This design was run with a modified .lib file in place of the original IHP SG13G2 PDK's. Gate delays, capacitances and power were changed (see the excerpt below), so these are not the results of the original IHP SG13G2. The PDK's .lef, .gds and wire RC files are unchanged.

**src/rtl/hamming_pkg.sv**
```systemverilog
// Shared Hamming(21,16) definitions for the serial link encoder and decoder.
// Codeword positions are 1-based; position p is stored in bit [p-1].
package hamming_pkg;

  localparam int DATA_W = 16;
  localparam int CODE_W = 21;
  localparam int PAR_W  = 5;

  localparam logic [PAR_W-1:0] SYN_MAX_VALID = 5'd21;
  localparam logic [PAR_W-1:0] SYN_MIN_UNC   = 5'd22;

  // Codeword position (1..CODE_W) of data bit idx; parity occupies the powers of two.
  function automatic int dataPos(input int idx);
    int pos;
    int cnt;
    pos = 0;
    cnt = 0;
    for (int p = 1; p <= CODE_W; p++) begin
      if ((p & (p - 1)) != 0) begin
        if (cnt == idx) pos = p;
        cnt++;
      end
    end
    return pos;
  endfunction

  function automatic logic [DATA_W-1:0] extractData(input logic [CODE_W-1:0] cw);
    logic [DATA_W-1:0] d;
    d = '0;
    for (int i = 0; i < DATA_W; i++) d[i] = cw[5'(dataPos(i) - 1)];
    return d;
  endfunction

endpackage

```
**src/rtl/hamming_syndrome.sv**
```systemverilog
// Combinational Hamming(21,16) decode: syndrome, single-error correction and
// extraction of the data word.
module hamming_syndrome
  import hamming_pkg::*;
(
  input  logic [CODE_W-1:0] codeword,
  output logic [PAR_W-1:0]  syndrome,
  output logic [DATA_W-1:0] data,
  output logic              corrected,
  output logic              uncorrectable
);

  logic [CODE_W-1:0] fixedWord;

  // NOTE: every output of an always_comb gets a default first, so no path can infer a latch.
  always_comb begin
    syndrome      = '0;
    fixedWord     = codeword;
    corrected     = 1'b0;
    uncorrectable = 1'b0;
    for (int p = 1; p <= CODE_W; p++) begin
      if (codeword[5'(p - 1)]) syndrome = syndrome ^ 5'(p);
    end
    if (syndrome != '0 && syndrome <= SYN_MAX_VALID) begin
      fixedWord[syndrome - 5'd1] = ~codeword[syndrome - 5'd1];
      corrected = 1'b1;
    end else if (syndrome >= SYN_MIN_UNC) begin
      uncorrectable = 1'b1;
    end
    data = extractData(fixedWord);
  end

endmodule

```
**src/rtl/hamming_serial_rx.sv**
```systemverilog
// Receive end of the Hamming(21,16) serial link: deserializer FSM, registered
// decode stage, one-entry valid/ready output buffer and saturating statistics.
module hamming_serial_rx
  import hamming_pkg::*;
#(
  parameter int CNT_W = 16
) (
  input  logic              clk,
  input  logic              rst,
  input  logic              iSerValid,
  input  logic              iSerData,
  input  logic              iSerStart,
  output logic [DATA_W-1:0] oData,
  output logic              oValid,
  input  logic              iReady,
  output logic [PAR_W-1:0]  oSyndrome,
  output logic              oCorrected,
  output logic              oUncorrectable,
  output logic              oOverrun,
  output logic [CNT_W-1:0]  oCorrCnt,
  output logic [CNT_W-1:0]  oUncCnt,
  output logic [CNT_W-1:0]  oOvrCnt
);

  localparam logic [0:0] ST_IDLE  = 1'b0;
  localparam logic [0:0] ST_SHIFT = 1'b1;
  localparam logic [4:0] LAST_BIT = 5'(CODE_W - 1);

  logic [0:0]        state;
  logic [4:0]        bitCnt;
  logic [CODE_W-1:0] shiftReg;
  logic [CODE_W-1:0] decReg;
  logic              decValid;
  logic              decPending;
  logic [DATA_W-1:0] decData;
  logic [PAR_W-1:0]  decSyn;
  logic              decCorr;
  logic              decUnc;

  logic [DATA_W-1:0] synData;
  logic [PAR_W-1:0]  synValue;
  logic              synCorr;
  logic              synUnc;
  logic              canLoad;

  // NOTE: state registers use non-blocking assignments so every flop samples pre-edge values.
  always_ff @(posedge clk or negedge rst) begin
    if (!rst) begin
      state    <= ST_IDLE;
      bitCnt   <= '0;
      shiftReg <= '0;
      decReg   <= '0;
      decValid <= 1'b0;
    end else begin
      decValid <= 1'b0;
      if (iSerValid) begin
        if (iSerStart) begin
          // A start bit always opens a new frame, silently dropping any partial one.
          state    <= ST_SHIFT;
          shiftReg <= {{(CODE_W-1){1'b0}}, iSerData};
          bitCnt   <= 5'd1;
        end else if (state == ST_SHIFT) begin
          if (bitCnt == LAST_BIT) begin
            decReg   <= {iSerData, shiftReg[CODE_W-2:0]};
            decValid <= 1'b1;
            state    <= ST_IDLE;
            bitCnt   <= '0;
          end else begin
            shiftReg[bitCnt] <= iSerData;
            bitCnt           <= bitCnt + 5'd1;
          end
        end
      end
    end
  end

  hamming_syndrome uSyndrome (
    .codeword      (decReg),
    .syndrome      (synValue),
    .data          (synData),
    .corrected     (synCorr),
    .uncorrectable (synUnc)
  );

  always_ff @(posedge clk or negedge rst) begin
    if (!rst) begin
      decPending <= 1'b0;
      decData    <= '0;
      decSyn     <= '0;
      decCorr    <= 1'b0;
      decUnc     <= 1'b0;
    end else begin
      decPending <= decValid;
      if (decValid) begin
        decData <= synData;
        decSyn  <= synValue;
        decCorr <= synCorr;
        decUnc  <= synUnc;
      end
    end
  end

  assign canLoad = !oValid || iReady;

  always_ff @(posedge clk or negedge rst) begin
    if (!rst) begin
      oValid         <= 1'b0;
      oData          <= '0;
      oSyndrome      <= '0;
      oCorrected     <= 1'b0;
      oUncorrectable <= 1'b0;
      oOverrun       <= 1'b0;
      oCorrCnt       <= '0;
      oUncCnt        <= '0;
      oOvrCnt        <= '0;
    end else if (decPending && canLoad) begin
      oValid         <= 1'b1;
      oData          <= decData;
      oSyndrome      <= decSyn;
      oCorrected     <= decCorr;
      oUncorrectable <= decUnc;
      if (decCorr && oCorrCnt != {CNT_W{1'b1}}) oCorrCnt <= oCorrCnt + CNT_W'(1);
      if (decUnc && oUncCnt != {CNT_W{1'b1}})   oUncCnt  <= oUncCnt + CNT_W'(1);
    end else if (decPending) begin
      // Buffer is held by the consumer: the new word is lost and only the overrun stats move.
      oOverrun <= 1'b1;
      if (oOvrCnt != {CNT_W{1'b1}}) oOvrCnt <= oOvrCnt + CNT_W'(1);
    end else if (oValid && iReady) begin
      oValid <= 1'b0;
    end
  end

endmodule

```
**config.mk**
```make
export PLATFORM = ihp-sg13g2
export DESIGN_NAME = hamming_serial_rx
export DESIGN_NICKNAME = d
export VERILOG_FILES = /design/src/rtl/hamming_pkg.sv /design/src/rtl/hamming_syndrome.sv /design/src/rtl/hamming_serial_rx.sv
export SDC_FILE = /design/constraint.sdc
export NUM_CORES = 1
export LEC_CHECK = 0
export ABC_AREA = 1
export BUFFER_PORTS_ARGS = -buffer_cell sg13g2_buf_4
export CAP_MARGIN = 5
export CORE_MARGIN = 24
export CORE_UTILIZATION = 50
export CTS_BUF_LIST = sg13g2_buf_16
export DETAILED_ROUTE_END_ITERATION = 10
export GPL_ROUTABILITY_DRIVEN = 0
export LIB_FILES = /design/modified/sg13g2_stdcell_typ_1p20V_25C.lib
export PLACE_DENSITY = 0.8
export SKIP_CTS_REPAIR_TIMING = 1
export SLEW_MARGIN = 15
export SYNTH_ARGS = -nofsm -noshare
export SYNTH_HDL_FRONTEND = slang
export SYNTH_SLANG_ARGS = --single-unit
```
**constraint.sdc**
```tcl
create_clock -name clk -period 2.8 [get_ports clk]
set_input_delay 0.14 -clock clk [delete_from_list [all_inputs] [get_ports clk]]
set_output_delay 0.14 -clock clk [all_outputs]
set_load 0.02 [all_outputs]
```
**ihp-sg13g2_excerpts/config.mk**
```make
# From ihp-sg13g2/config.mk (excerpt)
# A value set with ?= is a default, which the design's own settings replace.
export DONT_USE_CELLS += \
sg13g2_lgcp_1 \
sg13g2_sighold \
sg13g2_slgcp_1 \
sg13g2_dfrbp_2
export MIN_ROUTING_LAYER    ?= Metal2
export MAX_ROUTING_LAYER    ?= Metal5
```
**ihp-sg13g2_excerpts/tech.lef**
```lef
# From ihp-sg13g2/lef/sg13g2_tech.lef (excerpt)
LAYER Metal2
  TYPE ROUTING ;
  DIRECTION VERTICAL ;
  PITCH 0.48 ;
  WIDTH 0.20 ;
END Metal2
LAYER Metal3
  TYPE ROUTING ;
  DIRECTION HORIZONTAL ;
  PITCH 0.42 ;
  WIDTH 0.20 ;
END Metal3
LAYER Metal4
  TYPE ROUTING ;
  DIRECTION VERTICAL ;
  PITCH 0.48 ;
  WIDTH 0.20 ;
END Metal4
LAYER Metal5
  TYPE ROUTING ;
  DIRECTION HORIZONTAL ;
  PITCH 0.42 ;
  WIDTH 0.20 ;
END Metal5
# From ihp-sg13g2/lef/sg13g2_stdcell.lef (excerpt)
SITE CoreSite
  CLASS CORE ;
  SIZE 0.48 BY 3.78 ;
END CoreSite
```
**ihp-sg13g2_excerpts/setRC.tcl**
```tcl
# From ihp-sg13g2/setRC.tcl (excerpt)
# Resistance in kohm and capacitance in pF, per um of wire. Final timing uses extracted values instead.
set_layer_rc -layer Metal2 -resistance 2.53519E-03 -capacitance 1.69121E-04
set_layer_rc -layer Metal3 -resistance 1.54329E-03 -capacitance 1.82832E-04
set_layer_rc -layer Metal4 -resistance 6.31424E-04 -capacitance 1.66454E-04
set_layer_rc -layer Metal5 -resistance 6.84051E-04 -capacitance 8.57431E-05
set_wire_rc -signal -resistance 2.07259E-03 -capacitance 1.73072E-04
set_wire_rc -clock -resistance 2.48603E-03 -capacitance 1.44812E-04
```
**ihp-sg13g2_excerpts/modified/cells.lib**
```liberty
/* Modified .lib (not the original IHP SG13G2 values) */
/* Excerpt of the modified library that the flow read. Cells: for some kinds of gate, the type with
   the most instances after synthesis of run 1. Some cells of the worst setup path after layout of
   run 1 are included. Delay tables are given for some arcs of that path, cut to the rows and
   columns near its slews and loads. The other tables are samples, cut to their first index points.
   Other cells, attributes and tables are omitted. */
/* /design/modified/sg13g2_stdcell_typ_1p20V_25C.lib (modified) */
library (sg13g2_stdcell_typ_1p20V_25C) {
  delay_model : table_lookup;
  capacitive_load_unit (1,pf);
  leakage_power_unit : "1pW";
  time_unit : "1ns";
  voltage_unit : "1V";
  input_threshold_pct_fall : 50;
  input_threshold_pct_rise : 50;
  nom_voltage : 1.2;
  output_threshold_pct_fall : 50;
  output_threshold_pct_rise : 50;
  slew_lower_threshold_pct_fall : 20;
  slew_lower_threshold_pct_rise : 20;
  slew_upper_threshold_pct_fall : 80;
  slew_upper_threshold_pct_rise : 80;
  power_lut_template (POWER_7x7ds1) {
    variable_1 : input_transition_time;
    variable_2 : total_output_net_capacitance;
  }
  lu_table_template (TIMING_DELAY_7x7ds1) {
    variable_1 : input_net_transition;
    variable_2 : total_output_net_capacitance;
  }
  power_lut_template (passive_POWER_7x1ds1) {
    variable_1 : input_transition_time;
  }
  cell (sg13g2_a21oi_1) {
    area : 9.072;
    cell_leakage_power : 68.6862;
    pin (Y) {
      direction : "output";
      function : "!((A1*A2)+B1)";
      timing () {
        related_pin : "A1";
        timing_sense : negative_unate;
        timing_type : combinational;
        cell_rise (TIMING_DELAY_7x7ds1) {
          index_1 ("0.0186, 0.0966, 0.174");
          index_2 ("0.001, 0.0234, 0.039");
          values ( \
            "0.045972, 0.175129, 0.263361", \
            "0.0711948, 0.206939, 0.295587", \
            "0.0850019, 0.233683, 0.323459" \
          );
        }
      }
    }
    pin (A1) {
      direction : "input";
      capacitance : 0.00319476;
    }
    pin (A2) {
      direction : "input";
      capacitance : 0.00323246;
    }
    pin (B1) {
      direction : "input";
      capacitance : 0.00305099;
    }
  }
  cell (sg13g2_and3_1) {
    area : 12.7008;
    cell_leakage_power : 93.8637;
    pin (X) {
      direction : "output";
      function : "(A*B*C)";
      timing () {
        related_pin : "A";
        timing_sense : positive_unate;
        timing_type : combinational;
        cell_rise (TIMING_DELAY_7x7ds1) {
          index_1 ("0.0186, 0.0966");
          index_2 ("0.001, 0.0234");
          values ( \
            "0.0934964, 0.172128", \
            "0.126568, 0.205731" \
          );
        }
      }
    }
    pin (A) {
      direction : "input";
      capacitance : 0.00251036;
    }
    pin (B) {
      direction : "input";
      capacitance : 0.00248927;
    }
    pin (C) {
      direction : "input";
      capacitance : 0.00249726;
    }
  }
  cell (sg13g2_buf_1) {
    area : 7.2576;
    cell_leakage_power : 104.801;
    pin (X) {
      direction : "output";
      function : "A";
      timing () {
        related_pin : "A";
        timing_sense : positive_unate;
        timing_type : combinational;
        cell_fall (TIMING_DELAY_7x7ds1) {
          index_1 ("0.0186, 0.0966, 0.174");
          index_2 ("0.0234, 0.039, 0.0648, 0.108");
          values ( \
            "0.0938652, 0.124213, 0.174146, 0.257647", \
            "0.123658, 0.154064, 0.204037, 0.287548", \
            "0.142214, 0.172714, 0.22282, 0.306297" \
          );
        }
      }
    }
    pin (A) {
      direction : "input";
      capacitance : 0.00228602;
    }
  }
  cell (sg13g2_dfrbpq_1) {
    area : 48.9888;
    cell_leakage_power : 459.464;
    pin (Q) {
      direction : "output";
      function : "IQ";
      timing () {
        related_pin : "CLK";
        timing_sense : non_unate;
        timing_type : rising_edge;
        cell_rise (TIMING_DELAY_7x7ds1) {
          index_1 ("0.0186, 0.0966");
          index_2 ("0.001, 0.0234, 0.039");
          values ( \
            "0.121923, 0.172814, 0.2066", \
            "0.151229, 0.202568, 0.236445" \
          );
        }
      }
    }
    pin (CLK) {
      direction : "input";
      capacitance : 0.00396064;
      internal_power () {
        rise_power (passive_POWER_7x1ds1) {
          index_1 ("0.0186, 0.0966, 0.174");
          values ( \
            "0.0104945, 0.0101275, 0.0101526" \
          );
        }
      }
    }
    pin (D) {
      direction : "input";
      capacitance : 0.00203006;
    }
    pin (RESET_B) {
      direction : "input";
      capacitance : 0.00727392;
    }
    ff (IQ,IQN) {
      clear : "RESET_B'";
      clocked_on : "CLK";
      next_state : "D";
    }
  }
  cell (sg13g2_inv_1) {
    area : 5.4432;
    cell_leakage_power : 35.2818;
    pin (Y) {
      direction : "output";
      function : "!(A)";
      timing () {
        related_pin : "A";
        timing_sense : negative_unate;
        timing_type : combinational;
        cell_rise (TIMING_DELAY_7x7ds1) {
          index_1 ("0.0186, 0.0966");
          index_2 ("0.001, 0.0234, 0.039");
          values ( \
            "0.0224155, 0.0925376, 0.139669", \
            "0.0434184, 0.138843, 0.187853" \
          );
        }
      }
    }
    pin (A) {
      direction : "input";
      capacitance : 0.00364166;
    }
  }
  cell (sg13g2_mux2_1) {
    area : 18.144;
    cell_leakage_power : 231.559;
    pin (X) {
      direction : "output";
      function : "(!S*A0)+(S*A1)";
      timing () {
        related_pin : "A0";
        timing_sense : positive_unate;
        timing_type : combinational;
        cell_rise (TIMING_DELAY_7x7ds1) {
          index_1 ("0.0186, 0.0966, 0.174");
          index_2 ("0.001, 0.0234, 0.039");
          values ( \
            "0.0730967, 0.138437, 0.179507", \
            "0.105955, 0.171603, 0.212762", \
            "0.128315, 0.194789, 0.236081" \
          );
        }
      }
    }
    pin (A0) {
      direction : "input";
      capacitance : 0.00386496;
    }
    pin (A1) {
      direction : "input";
      capacitance : 0.00400961;
    }
    pin (S) {
      direction : "input";
      capacitance : 0.00701993;
    }
  }
  cell (sg13g2_nand2_1) {
    area : 7.2576;
    cell_leakage_power : 71.4961;
    pin (Y) {
      direction : "output";
      function : "!(A*B)";
      internal_power () {
        related_pin : "B";
        rise_power (POWER_7x7ds1) {
          index_1 ("0.0186, 0.0966");
          index_2 ("0.001, 0.0234");
          values ( \
            "0.00245523, 0.00264093", \
            "0.00226322, 0.00246959" \
          );
        }
      }
    }
    pin (A) {
      direction : "input";
      capacitance : 0.00363627;
    }
    pin (B) {
      direction : "input";
      capacitance : 0.00375243;
    }
  }
  cell (sg13g2_nand3_1) {
    area : 9.072;
    pin (Y) {
      direction : "output";
      function : "!(A*B*C)";
      timing () {
        related_pin : "A";
        timing_sense : negative_unate;
        timing_type : combinational;
        cell_fall (TIMING_DELAY_7x7ds1) {
          index_1 ("0.0186, 0.0966");
          index_2 ("0.001, 0.0234");
          values ( \
            "0.0272364, 0.111751", \
            "0.0430408, 0.13459" \
          );
        }
      }
    }
    pin (A) {
      direction : "input";
      capacitance : 0.00362851;
    }
    pin (B) {
      direction : "input";
      capacitance : 0.00379196;
    }
    pin (C) {
      direction : "input";
      capacitance : 0.00375375;
    }
  }
  cell (sg13g2_nor2_1) {
    area : 7.2576;
    cell_leakage_power : 39.8033;
    pin (Y) {
      direction : "output";
      function : "!(A+B)";
      internal_power () {
        related_pin : "B";
        rise_power (POWER_7x7ds1) {
          index_1 ("0.0186, 0.0966, 0.174");
          index_2 ("0.001, 0.0234");
          values ( \
            "0.00161027, 0.00191146", \
            "0.00155014, 0.00172886", \
            "0.00166122, 0.00171292" \
          );
        }
      }
    }
    pin (A) {
      direction : "input";
      capacitance : 0.00386166;
    }
    pin (B) {
      direction : "input";
      capacitance : 0.00370721;
    }
  }
  cell (sg13g2_nor2_2) {
    area : 10.8864;
    pin (Y) {
      direction : "output";
      function : "!(A+B)";
      timing () {
        related_pin : "A";
        timing_sense : negative_unate;
        timing_type : combinational;
        cell_fall (TIMING_DELAY_7x7ds1) {
          index_1 ("0.0186, 0.0966");
          index_2 ("0.001, 0.0234, 0.039");
          values ( \
            "0.0146598, 0.0315065, 0.0424023", \
            "0.0303117, 0.0570189, 0.0704878" \
          );
        }
      }
    }
    pin (A) {
      direction : "input";
      capacitance : 0.00737022;
    }
    pin (B) {
      direction : "input";
      capacitance : 0.00711749;
    }
  }
  cell (sg13g2_o21ai_1) {
    area : 9.072;
    cell_leakage_power : 72.1848;
    pin (Y) {
      direction : "output";
      function : "!((A1+A2)*B1)";
      timing () {
        related_pin : "A1";
        timing_sense : negative_unate;
        timing_type : combinational;
        cell_rise (TIMING_DELAY_7x7ds1) {
          index_1 ("0.0186, 0.0966, 0.174");
          index_2 ("0.001, 0.0234, 0.039");
          values ( \
            "0.0594889, 0.199028, 0.294576", \
            "0.08486, 0.227868, 0.323668", \
            "0.101357, 0.252551, 0.348701" \
          );
        }
      }
    }
    pin (A1) {
      direction : "input";
      capacitance : 0.00401214;
    }
    pin (A2) {
      direction : "input";
      capacitance : 0.00397531;
    }
    pin (B1) {
      direction : "input";
      capacitance : 0.00381946;
    }
  }
  cell (sg13g2_or2_1) {
    area : 9.072;
    cell_leakage_power : 51.7028;
    pin (X) {
      direction : "output";
      function : "(A+B)";
      timing () {
        related_pin : "A";
        timing_sense : positive_unate;
        timing_type : combinational;
        cell_rise (TIMING_DELAY_7x7ds1) {
          index_1 ("0.0186, 0.0966");
          index_2 ("0.001, 0.0234");
          values ( \
            "0.0518574, 0.112554", \
            "0.086048, 0.147226" \
          );
        }
      }
    }
    pin (A) {
      direction : "input";
      capacitance : 0.00298719;
    }
    pin (B) {
      direction : "input";
      capacitance : 0.00277952;
    }
  }
  cell (sg13g2_tielo) {
    area : 7.2576;
    cell_leakage_power : 39.3366;
    pin (L_LO) {
      direction : "output";
      function : "0";
    }
  }
  cell (sg13g2_xnor2_1) {
    area : 14.5152;
    cell_leakage_power : 97.3835;
    pin (Y) {
      direction : "output";
      function : "!(A^B)";
      timing () {
        related_pin : "A";
        timing_sense : non_unate;
        timing_type : combinational;
        cell_rise (TIMING_DELAY_7x7ds1) {
          index_1 ("0.0186, 0.0966");
          index_2 ("0.001, 0.0234, 0.039");
          values ( \
            "0.0609236, 0.208785, 0.309509", \
            "0.0917703, 0.244813, 0.345944" \
          );
        }
      }
    }
    pin (A) {
      direction : "input";
      capacitance : 0.00556557;
    }
    pin (B) {
      direction : "input";
      capacitance : 0.00503743;
    }
  }
}
```
Results with the modified .lib:
=== The excerpt's cells in the synthesized netlist of run 1 ===
{| class="wikitable"
|+ Cells by type
! library cell !! count !! area (µm²)
|-
| nand2_1 || 175 || 1270.1
|-
| dfrbpq_1 || 135 || 6613.5
|-
| nor2_1 || 122 || 885.4
|-
| inv_1 || 78 || 424.6
|-
| o21ai_1 || 64 || 580.6
|-
| xnor2_1 || 32 || 464.5
|-
| nand3_1 || 27 || 244.9
|-
| mux2_1 || 25 || 453.6
|-
| a21oi_1 || 14 || 127.0
|-
| buf_1 || 14 || 101.6
|-
| nor2_2 || 5 || 54.4
|-
| and3_1 || 2 || 25.4
|-
| or2_1 || 1 || 9.1
|-
| tielo || 1 || 7.3
|-
| types not in the excerpt (19) || 140 || 1656.5
|-
| total || 835 || 12918.5
|}

=== Slew, load and delay along the final worst setup path of run 1 ===
Extracted parasitics: loads include the wires, and delays are computed at the effective capacitance, not at the whole load.

* Path kind: register to register
* Clock arrival at the launching flip-flop: 0.2511 ns

{| class="wikitable"
|+ Arcs
! library cell !! pins !! transitions !! wire delay to the input (ns) !! slew at the input (ns) !! fanout !! load (pF) !! arc delay (ns)
|-
| dfrbpq_1 || CLK to Q || rise to rise || 0.0000 || 0.0193 || 6 || 0.0332 || 0.1941
|-
| buf_1 || A to X || rise to rise || 0.0002 || 0.1094 || 7 || 0.0330 || 0.1560
|-
| nor2b_1 || B_N to Y || rise to rise || 0.0004 || 0.1220 || 1 || 0.0053 || 0.0852
|-
| nor2_1 || A to Y || rise to fall || 0.0000 || 0.0442 || 1 || 0.0063 || 0.0295
|-
| nand2_1 || A to Y || fall to rise || 0.0001 || 0.0210 || 1 || 0.0042 || 0.0202
|-
| nand2_1 || A to Y || rise to fall || 0.0000 || 0.0181 || 2 || 0.0091 || 0.0397
|-
| nand2_1 || A to Y || fall to rise || 0.0001 || 0.0380 || 2 || 0.0126 || 0.0396
|-
| nand2_2 || B to Y || rise to fall || 0.0001 || 0.0406 || 2 || 0.0120 || 0.0404
|-
| nand2_2 || A to Y || fall to rise || 0.0001 || 0.0306 || 2 || 0.0148 || 0.0274
|-
| nand2_2 || A to Y || rise to fall || 0.0002 || 0.0385 || 2 || 0.0081 || 0.0307
|-
| buf_1 || A to X || fall to fall || 0.0001 || 0.0240 || 8 || 0.0421 || 0.1317
|-
| nor2_2 || B to Y || fall to rise || 0.0009 || 0.1175 || 6 || 0.0290 || 0.0978
|-
| nand3_1 || A to Y || rise to fall || 0.0003 || 0.0880 || 3 || 0.0179 || 0.1098
|-
| nand2_2 || A to Y || fall to rise || 0.0002 || 0.1061 || 3 || 0.0138 || 0.0410
|-
| nand3b_1 || C to Y || rise to fall || 0.0001 || 0.0321 || 3 || 0.0165 || 0.0987
|-
| nor2b_2 || A to Y || fall to rise || 0.0001 || 0.0976 || 1 || 0.0088 || 0.0479
|-
| nor2_2 || A to Y || rise to fall || 0.0001 || 0.0407 || 1 || 0.0078 || 0.0251
|-
| nand2_2 || B to Y || fall to rise || 0.0001 || 0.0169 || 4 || 0.0267 || 0.0376
|-
| buf_1 || A to X || rise to rise || 0.0001 || 0.0400 || 8 || 0.0613 || 0.2000
|-
| nand2_1 || A to Y || rise to fall || 0.0003 || 0.2207 || 1 || 0.0047 || 0.0590
|-
| nand2_1 || A to Y || fall to rise || 0.0000 || 0.0437 || 1 || 0.0048 || 0.0258
|-
| nand2_1 || A to Y || rise to fall || 0.0000 || 0.0210 || 1 || 0.0026 || 0.0234
|}

* Arrival: 1.8153 ns
* Required time: 2.9608 ns
* Slack: 1.1455 ns

Results with the modified .lib:
==> results of run 1 <==
-- metrics by stage --
stage	setup WS, ns	utilization	hold WS (ns)	std cells
after floorplan	1.60	-	0.168	839
after global placement	1.24	0.559	0.212	927
after detailed placement	1.17	0.559	0.214	927
after CTS	1.15	0.650	0.0368	983
after global routing	1.00	0.650	0.0337	983
final	1.15	0.650	0.0659	983
-- cell type report --
type | instances | area share
flip-flops and latches | 135 | 0.410
multi-input cells | 584 | 0.332
clock buffers | 49 | 0.138
repair buffers | 118 | 0.0859
inverters | 85 | 0.0299
clock inverters | 7 | 0.00236
tie cells | 5 | 0.00225
-- metal layers --
| metal | track usage | vias up |
|---|---|---|
| Metal1 | - | 3036 |
| Metal2 | 0.198 | 2617 |
| Metal4 | 0.00113 | 6 |
| Metal3 | 0.114 | 151 |
| Metal5 | 0 | - |
-- placed cells by master, fill, tap and decap left out, drive strengths merged, types with 13 or more instances in the layout --
cell	Yosys	final
a21oi	14	14
buf	29	167
dfrbpq	135	135
inv	85	92
mux2	25	25
nand2	210	210
nand2b	13	13
nand3	27	27
nor2	127	127
nor2b	25	25
o21ai	64	64
xnor2	32	32
-- sequential cells by signal, summed over array words and instances (netlist names) --
name            cells
oUncCnt            16
oOverrun            1
decReg             21
decSyn              5
shiftReg           20
decUnc              1
oCorrected          1
decData            11
oValid              1
oCorrCnt           16
oData              11
oOvrCnt            16
state               1
decCorr             1
decValid            1
oUncorrectable      1
oSyndrome           5
bitCnt              5
decPending          1
-- synth_stat cells --
library cell,count
tielo,1
buf_16,3
inv_1,78
nand2b_2,1
xor2_1,9
nor4_1,7
buf_4,3
inv_2,5
o21ai_1,64
buf_1,14
xnor2_1,32
dlygate4sd2_1,1
or2_1,1
nor3_1,8
nand2_2,35
buf_8,5
nor2_1,122
buf_2,4
nand2b_1,12
nand3b_1,4
nand4_1,10
a21oi_1,14
a22oi_1,2
nor2b_2,2
dfrbpq_1,135
a21o_1,4
mux2_1,25
nand3_1,27
nor2b_1,23
and3_1,2
nand2_1,175
inv_4,2
nor2_2,5
-- report_power, final --
group	switching (mW)	total (mW)	internal, mW
combinational	0.281	0.409	0.128
sequential	0.0330	2.53	2.50
clock	0.957	3.35	2.39
total	1.27	6.29	5.02
-- worst reg2reg max path: cells and delay by family (launching register included) --
kind                   cells  stage delay [ns]
buffers and inverters      3             0.49
flip-flops                 1             0.19
AND/OR/NAND/NOR           18             0.90
-- how the worst max path moves through the flow --
stage                          start    endpoint  slack [ns]  cells after the start
after floorplan           decReg[14]  decData[2]        1.60                     15
after global placement    decReg[10]  decData[0]        1.24                     21
after detailed placement  decReg[10]  decData[0]        1.17                     21
after CTS                 decReg[10]  decData[0]        1.15                     21
after global routing      decReg[10]  decData[0]         1.0                     20
final                     decReg[10]  decData[0]        1.15                     21
-- logic make-up after synthesis --
| kind of cell | after synthesis |
|---|---|
| xor gates and xnor gates | 41 |
| muxes | 25 |
| DFF | 135 |
| buffers and inverters | 115 |
| AOI/OAI and AO/OA | 84 |
| and+or+nand+nor | 434 |
| other | 1 |
==> flow_summary.json, run 1 <==
{
  "grt_pass1_vias": 5781,
  "fmaxAchievable_mhz": 604,
  "fin_skew_ns": 0.0175,
  "powerDensity_nw_per_um2": 390,
  "holdPathStages": 3,
  "via_count": 5810,
  "r2r_cells": 21,
  "yosysWarningCount": 1,
  "critical_path_required_ns": 2.96,
  "hold_path_end": "oValid",
  "start_util": 0.520,
  "grt_pass1_wl_microns": 38500,
  "cellLeakagePower_nw": 507,
  "worstSetupEndpointType": "flip-flop",
  "cp_max_fo": 8,
  "drv_slew": 0,
  "metal3_length_microns": 10100,
  "seq_area_sq_um": 6610,
  "diodes": 0,
  "grt_max_degree": 17,
  "syn_area_per_cell_sq_um": 15.5,
  "fin_crit_ns": 1.65,
  "multi_input_area_sq_um": 5370,
  "power.total_mw": 6.29,
  "cp_slowest_cell": "buf_1",
  "row_count": 41,
  "rr_endpoint": "decData[0]",
  "chipHeight_microns": 209,
  "synth_comb_area_leader": "simple AND/OR/NAND/NOR gates",
  "numCtsBuffers": 49,
  "yosysTopAreaCell": "dfrbpq_1",
  "grt_usage": 0.0760,
  "io_buffers": 73,
  "status": "finished with violations",
  "worstHoldStart": "iReady",
  "relSlewSlack": 0.898,
  "cts.htree.levels": 5,
  "reg2reg_from": "decReg[10]",
  "fin_area_sq_um": 16100,
  "grt_antenna_before_repair": 0,
  "synth-compound-area-share": 0.0604,
  "drcViolationCount": 0,
  "drive_above_1_share": 0.175,
  "hold_path_class": "in2reg",
  "drt_iter0_drc": 286,
  "synth_top_area_frac": 0.512,
  "synth-simple-area-share": 0.274,
  "cp_slowest_stage_delay_ns": 0.20,
  "antenna_left": 0,
  "taps": 0,
  "cts.path.max_buffers": 3,
  "root_buffer": "buf_16",
  "cts.sinks": 135,
  "period_share": 0.591,
  "synth_cell_type_count": 33,
  "cpMostUsedCell": "nand2_1",
  "worst_pin_slew_ns": 0.257,
  "synthTopCellsByArea": "dfrbpq_1 (51%), nand2_1 (9.8%), nor2_1 (6.9%)",
  "cp_top_family": "simple AND/OR/NAND/NOR gates",
  "io-pin-count": 79,
  "synthMuxAreaShare": 0.0351,
  "ys_seq_elements": 135,
  "crit_arrival_ns": 1.82,
  "violations": "max-fanout violations",
  "clkLatencyLatePin_ns": 0.25,
  "highest_layer": "Metal5",
  "fillers": 1152,
  "finalHoldViolCount": 0,
  "avgViaCountPerCell": 5.91,
  "ys_seq_area_frac": 0.512,
  "cts_tree": "done",
  "syn_inst": 835,
  "ir_drop_uv": 4980,
  "wl_per_cell_microns": 25.0,
  "synth_xor_area_frac": 0.0461,
  "drtPass1Iterations": 5,
  "worst-setup-path-type": "reg2reg",
  "drv_fanout": 1,
  "fp.dieW_microns": 209,
  "clk_pin_slew_ns": 0.02,
  "tns_ns": 0,
  "syn2layout_area_growth_pct": 25.0,
  "maxCapViolCount": 0,
  "syn_area_sq_um": 12900,
  "post_dp_cell_area_sq_um": 13900,
  "grt.overflow.total": 0,
  "fp.dieArea_sq_um": 43600,
  "rsz0062_at_grt": "false",
  "dp_hpwl_microns": 17200,
  "setup_violations": 0,
  "crit_chain": "buf_1 > nor2b_1 > nor2_1 > nand2_1 > nand2_1 > nand2_1 > nand2_2 > nand2_2 > nand2_2 > buf_1 > nor2_2 > nand3_1 > nand2_2 > nand3b_1 > nor2b_2 > nor2_2 > nand2_2 > buf_1 > nand2_1 > nand2_1 > nand2_1",
  "nNetsFinal": 984,
  "route.metal4.wl_microns": 847,
  "rrSetupSlack_ns": 1.15,
  "wirelength_microns": 24600,
  "crit_buf_inv": 3,
  "startpoint_type": "flip-flop",
  "metal2_length_microns": 13600,
  "core_area_sq_um": 24800
}
(Power assumes the default switching activity.)
==> run 2, diff against run 1 <==
Settings changed: ABC_AREA 1 to 0, PLACE_DENSITY 0.8 to 0.84.
Clock period 2.8 ns to 1.4 ns, I/O delays scaled along.
Results with the modified .lib:
==> run 2 against run 1 <==
  * The flow finishes with violations (max-fanout violations, negative setup slack)
  * Power up 91%
  * Flip-flop and latch count stayed put
  * Count of clock-buffer cells in the layout did not move
  * Worst setup slack worse by 1.3 ns
  * Hold slack worse by 0.045 ns
  * Clock skew shrank 0.0047 ns
  * Synthesized cell count is 24% lower
  * Combinational power shrank 28%
  * Fmax grew 5.3%
  * Sequential power rose by 99%
  * Critical path type unchanged
  * Highest routed layer unchanged
==> flow_summary.json, run 2 <==
{
  "relSlewSlack": 0.881,
  "tns_ns": -1.53,
  "ys.flop_type": "dfrbpq_1",
  "violations": "max-fanout violations, negative setup slack",
  "pre_cts_ws_ns": -0.218,
  "mostFrequentLayoutCells": "dfrbpq_1 (128), buf_1 (107), buf_4 (76)",
  "grt_usage": 0.0826,
  "period_share": 1.12,
  "synth_cell_type_count": 31,
  "top_register": "decReg",
  "status": "finished with violations",
  "clk_pin_slew_ns": 0.02,
  "crit_arrival_ns": 1.72,
  "yosysWarningCount": 1,
  "fmaxAchievable_mhz": 636,
  "fin_crit_ns": 1.57,
  "critical_path_required_ns": 1.54,
  "powerDensity_nw_per_um2": 758,
  "largest_register_ffs": 21,
  "wirelength_microns": 25100,
  "avgViaCountPerCell": 6.53,
  "yosysTopAreaCell": "dfrbpq_1",
  "finalHoldViolCount": 0,
  "diodes": 0,
  "fp.dieArea_sq_um": 40800,
  "wl_per_cell_microns": 29.6,
  "syn_area_sq_um": 11800,
  "dp_hpwl_microns": 17100,
  "cts_tree": "done",
  "grt_antenna_before_repair": 0,
  "rsz0062_at_grt": "true",
  "core_area_sq_um": 23200,
  "drcViolationCount": 0,
  "grt.overflow.total": 0,
  "setup_ws_ns": -0.171,
  "synthTopCellsByCount": "dfrbpq_1 (135), o21ai_1 (63), nand2_1 (58), xnor2_1 (53), a21oi_1 (45)",
  "grt_pass1_wl_microns": 39400,
  "io_buffers": 73,
  "worst-setup-path-type": "reg2reg",
  "cts.htree.levels": 5,
  "fin_skew_ns": 0.0127,
  "hold_slack_ns": 0.0212,
  "row_count": 40,
  "ir_drop_uv": 9090,
  "worstSetupEndpointType": "flip-flop",
  "synth_top_area_frac": 0.559,
  "power.total_mw": 12.0,
  "maxCapViolCount": 0,
  "ys_seq_area_frac": 0.559,
  "start_util": 0.510,
  "cellLeakagePower_nw": 466,
  "worst_pin_slew_ns": 0.297,
  "grt_max_degree": 17,
  "drv_fanout": 1,
  "io-pin-count": 79,
  "taps": 0,
  "drt_iter0_drc": 429,
  "fillers": 955,
  "fp.dieW_microns": 202,
  "cts.path.max_buffers": 3,
  "grt_pass1_vias": 5462,
  "ys_seq_elements": 135,
  "synthTopCellsByArea": "dfrbpq_1 (56%), xnor2_1 (6.5%), mux2_1 (6.4%)",
  "drv_slew": 0,
  "drtPass1Iterations": 5,
  "reg.largest.list": "decReg (21), shiftReg (20)",
  "startpoint_type": "flip-flop",
  "antenna_left": 0,
  "syn_inst": 632,
  "syn2layout_area_growth_pct": 34.1,
  "chipHeight_microns": 202,
  "synthMostInstantiatedCell": "dfrbpq_1",
  "hold_path_class": "in2reg",
  "via_count": 5547,
  "syn_area_per_cell_sq_um": 18.7,
  "root_buffer": "buf_16",
  "cp_max_fo": 5,
  "utilization": 0.684,
  "setup_violations": 13,
  "cts.sinks": 135,
  "final_common_cell": "dfrbpq_1",
  "numCtsBuffers": 49,
  "drive_above_1_share": 0.181,
  "clkLatencyLatePin_ns": 0.25,
  "nNetsFinal": 850
}
-- run 2: area by class of cell --
class | count | area (sq um) | share of cell area
Timing Repair Buffer | 203 | 2120 | 0.134
Tie cell | 5 | 36.3 | 0.00229
Sequential cell | 135 | 6630 | 0.417
Inverter | 18 | 98.0 | 0.00617
Multi-Input combinational cell | 432 | 4730 | 0.298
Clock buffer | 49 | 2220 | 0.140
Clock inverter | 8 | 43.5 | 0.00274
-- run 2: cell families after synthesis --
| family | Yosys count | share of synthesized area |
|---|---|---|
| simple gates | 191 | 0.139 |
| flops | 135 | 0.559 |
| buf+inv | 64 | 0.0426 |
| xor+xnor | 69 | 0.0846 |
| other cells | 1 | 0.000613 |
| mux | 45 | 0.0725 |
| compound gates | 127 | 0.102 |
-- run 2: power by group --
group          switching (mW)  internal [mW]
Combinational           0.219         0.0745
Clock                    1.92           4.79
Sequential             0.0271           5.00
Total                    2.17           9.86
-- run 2: path summary, 6_finish.rpt --
| kind | start | slack, ns | to | cells after the start |
|---|---|---|---|---|
| worst max-delay path | decReg[4] | -0.17 | decData[8] | 12 |
| min in group asynchronous | rst | 0.14 | oOvrCnt[6] | 2 |
| max in group asynchronous | rst | 0.87 | decData[1] | 3 |
| worst min register to register | decSyn[1] | 0.23 | decSyn[1] | 2 |
| worst max register to register | decReg[4] | -0.17 | decData[8] | 12 |
| worst min-delay path | iReady | 0.02 | oValid | 3 |
-- run 2: worst max-delay path: stages, from the launching register on --
cell,delay [ns]
dfrbpq_2,0.15
xnor2_1,0.11
xnor2_1,0.12
buf_2,0.09
xnor2_1,0.17
mux2_1,0.19
a21o_1,0.11
a221oi_1,0.15
buf_2,0.11
o21ai_1,0.06
buf_4,0.08
buf_1,0.06
o21ai_1,0.08
-- run 2: metal layers --
layer / vias to the layer above / wire [microns] / global-route usage
Metal5: - / 8 / 0
Metal1: 2714 / - / -
Metal4: 2 / 1470 / 0.00552
Metal2: 2599 / 14000 / 0.227
Metal3: 232 / 9630 / 0.111
-- run 2: stage by stage --
| stage | std cells | area (sq um) |
|---|---|---|
| after floorplan | 636 | 11900 |
| after global placement | 773 | 13400 |
| after detailed placement | 773 | 13400 |
| after CTS | 830 | 15700 |
| after global routing | 850 | 15900 |
| final | 850 | 15900 |
==> run 3, diff against run 2 <==
Settings changed: PLACE_DENSITY 0.84 to 0.81.
Clock period 1.4 ns to 1.8 ns, I/O delays scaled along.
Results with the modified .lib:
==> run 3 against run 2 <==
  * Via count decreased by 6.7%
  * Clock power decreased by 23%
  * Utilization decreased by 2.4 points
  * The run ends with max-fanout violations unresolved
  * Register-to-register slack improved by 0.23 ns
  * Largest cell class unchanged
  * Largest power group unchanged
==> flow_summary.json, run 3 (synthesis results as in run 2) <==
{
  "rrSetupSlack_ns": 0.06,
  "final_common_cell": "dfrbpq_1",
  "seq_area_sq_um": 6620,
  "startpoint_type": "flip-flop",
  "avgViaCountPerCell": 6.55,
  "tns_ns": 0,
  "hold_path_class": "in2async",
  "maxCapViolCount": 0,
  "fin_skew_ns": 0.00709,
  "utilization": 0.660,
  "drt_iter0_drc": 449,
  "violations": "max-fanout violations",
  "rsz0062_at_grt": "true",
  "antenna_left": 0,
  "fillers": 1003,
  "cts.sinks": 135,
  "io-pin-count": 79,
  "grt.overflow.total": 0,
  "largest_register_ffs": 21,
  "cp_slowest_stage_delay_ns": 0.21,
  "cpMostUsedCell": "xnor2_1",
  "start_util": 0.510,
  "cts.htree.levels": 5,
  "relSlewSlack": 0.876,
  "cts_tree": "done",
  "chipHeight_microns": 202,
  "worstSetupEndpointType": "flip-flop",
  "status": "finished with violations",
  "worst_pin_slew_ns": 0.310,
  "grt_pass1_vias": 5032,
  "reg.largest.list": "decReg (21), shiftReg (20)",
  "drtPass1Iterations": 4,
  "clkLatencyLatePin_ns": 0.24,
  "drv_fanout": 1,
  "dp_hpwl_microns": 15800,
  "ir_drop_uv": 3670,
  "root_buffer": "buf_16",
  "rr_endpoint": "decData[5]",
  "drcViolationCount": 0,
  "top_register": "decReg",
  "crit_arrival_ns": 1.88,
  "crit_chain": "xnor2_1 > xnor2_1 > xnor2_1 > buf_1 > nor3_1 > a22oi_1 > and2_2 > o21ai_1 > buf_2 > o21ai_1",
  "power.total_mw": 9.30,
  "grt_max_degree": 17,
  "via_count": 5175,
  "drive_above_1_share": 0.166,
  "nNetsFinal": 791,
  "fp.dieW_microns": 202,
  "cellLeakagePower_nw": 479,
  "fin_area_sq_um": 15300,
  "diodes": 0,
  "cts.path.max_buffers": 3,
  "wirelength_microns": 23000,
  "multi_input_area_sq_um": 4720,
  "fin_crit_ns": 1.74,
  "cp_slowest_cell": "dfrbpq_1",
  "reg2reg_from": "decReg[14]",
  "syn2layout_area_growth_pct": 29.4,
  "r2r_cells": 10,
  "powerDensity_nw_per_um2": 607,
  "fp.dieArea_sq_um": 40800,
  "setup_violations": 0,
  "grt_pass1_wl_microns": 35400,
  "worst-setup-path-type": "reg2reg",
  "period_share": 0.967,
  "io_buffers": 73,
  "taps": 0,
  "hold_slack_ns": 0.0358,
  "post_dp_cell_area_sq_um": 12900,
  "wl_per_cell_microns": 29.1,
  "finalHoldViolCount": 0,
  "cp_max_fo": 7,
  "critical_path_required_ns": 1.94,
  "grt_usage": 0.0744,
  "numCtsBuffers": 49,
  "drv_slew": 0,
  "grt_antenna_before_repair": 0,
  "clk_pin_slew_ns": 0.02,
  "fmaxAchievable_mhz": 574,
  "row_count": 40,
  "mostFrequentLayoutCells": "dfrbpq_1 (133), buf_4 (73), buf_1 (65)",
  "core_area_sq_um": 23200
}
-- run 3: changes by cell type in the layout (fill, tap and decap cells not counted), sizes merged --
cell         change
dlygate4sd3      -1
inv              -1
buf             -58
-- run 3: final cells by class --
| cell class | count | area share |
|---|---|---|
| timing repair buffer | 144 | 0.104 |
| sequential | 135 | 0.432 |
| clock buffer | 49 | 0.145 |
| tie | 5 | 0.00237 |
| multi-input combinational | 432 | 0.308 |
| inverter | 18 | 0.00640 |
| clock inverter | 7 | 0.00249 |
-- run 3: power breakdown --
part	internal, mW	switching [mW]
combinational	0.0536	0.166
clock	3.72	1.45
sequential	3.89	0.0221
-- run 3: routing by layer --
layer,track usage,vias up,share of wire,wire length (microns)
Metal5,0,-,0.00017,4
Metal4,0.00255,2,0.060,1370
Metal1,-,2594,-,-
Metal2,0.196,2347,0.53,12200
Metal3,0.108,232,0.41,9360
-- run 3: stage by stage --
step	setup WS, ns	cells
after floorplan	0.0683	636
after global placement	0.0447	721
after detailed placement	-0.0423	721
after CTS	-0.0490	777
after global routing	-0.0672	790
final	0.0592	790
-- run 3: worst max-delay path, delay by kind of cell, from the launching register on --
kind                      cells  cell delay, ns
AOI/OAI and AO/OA             3            0.36
xor gates and xnor gates      3            0.55
buffers and inverters         2            0.20
DFF                           1            0.21
and+or+nand+nor               2            0.31
-- run 3: worst max-delay path by stage --
| stage | startpoint | slack [ns] | endpoint | cells past startpoint |
|---|---|---|---|---|
| after floorplan | decReg[2] | 0.07 | decData[1] | 8 |
| after global placement | decReg[10] | 0.04 | decData[5] | 8 |
| after detailed placement | decReg[6] | -0.04 | decData[4] | 8 |
| after CTS | decReg[6] | -0.05 | decData[5] | 8 |
| after global routing | decReg[14] | -0.07 | decData[5] | 10 |
| final | decReg[14] | 0.06 | decData[5] | 10 |
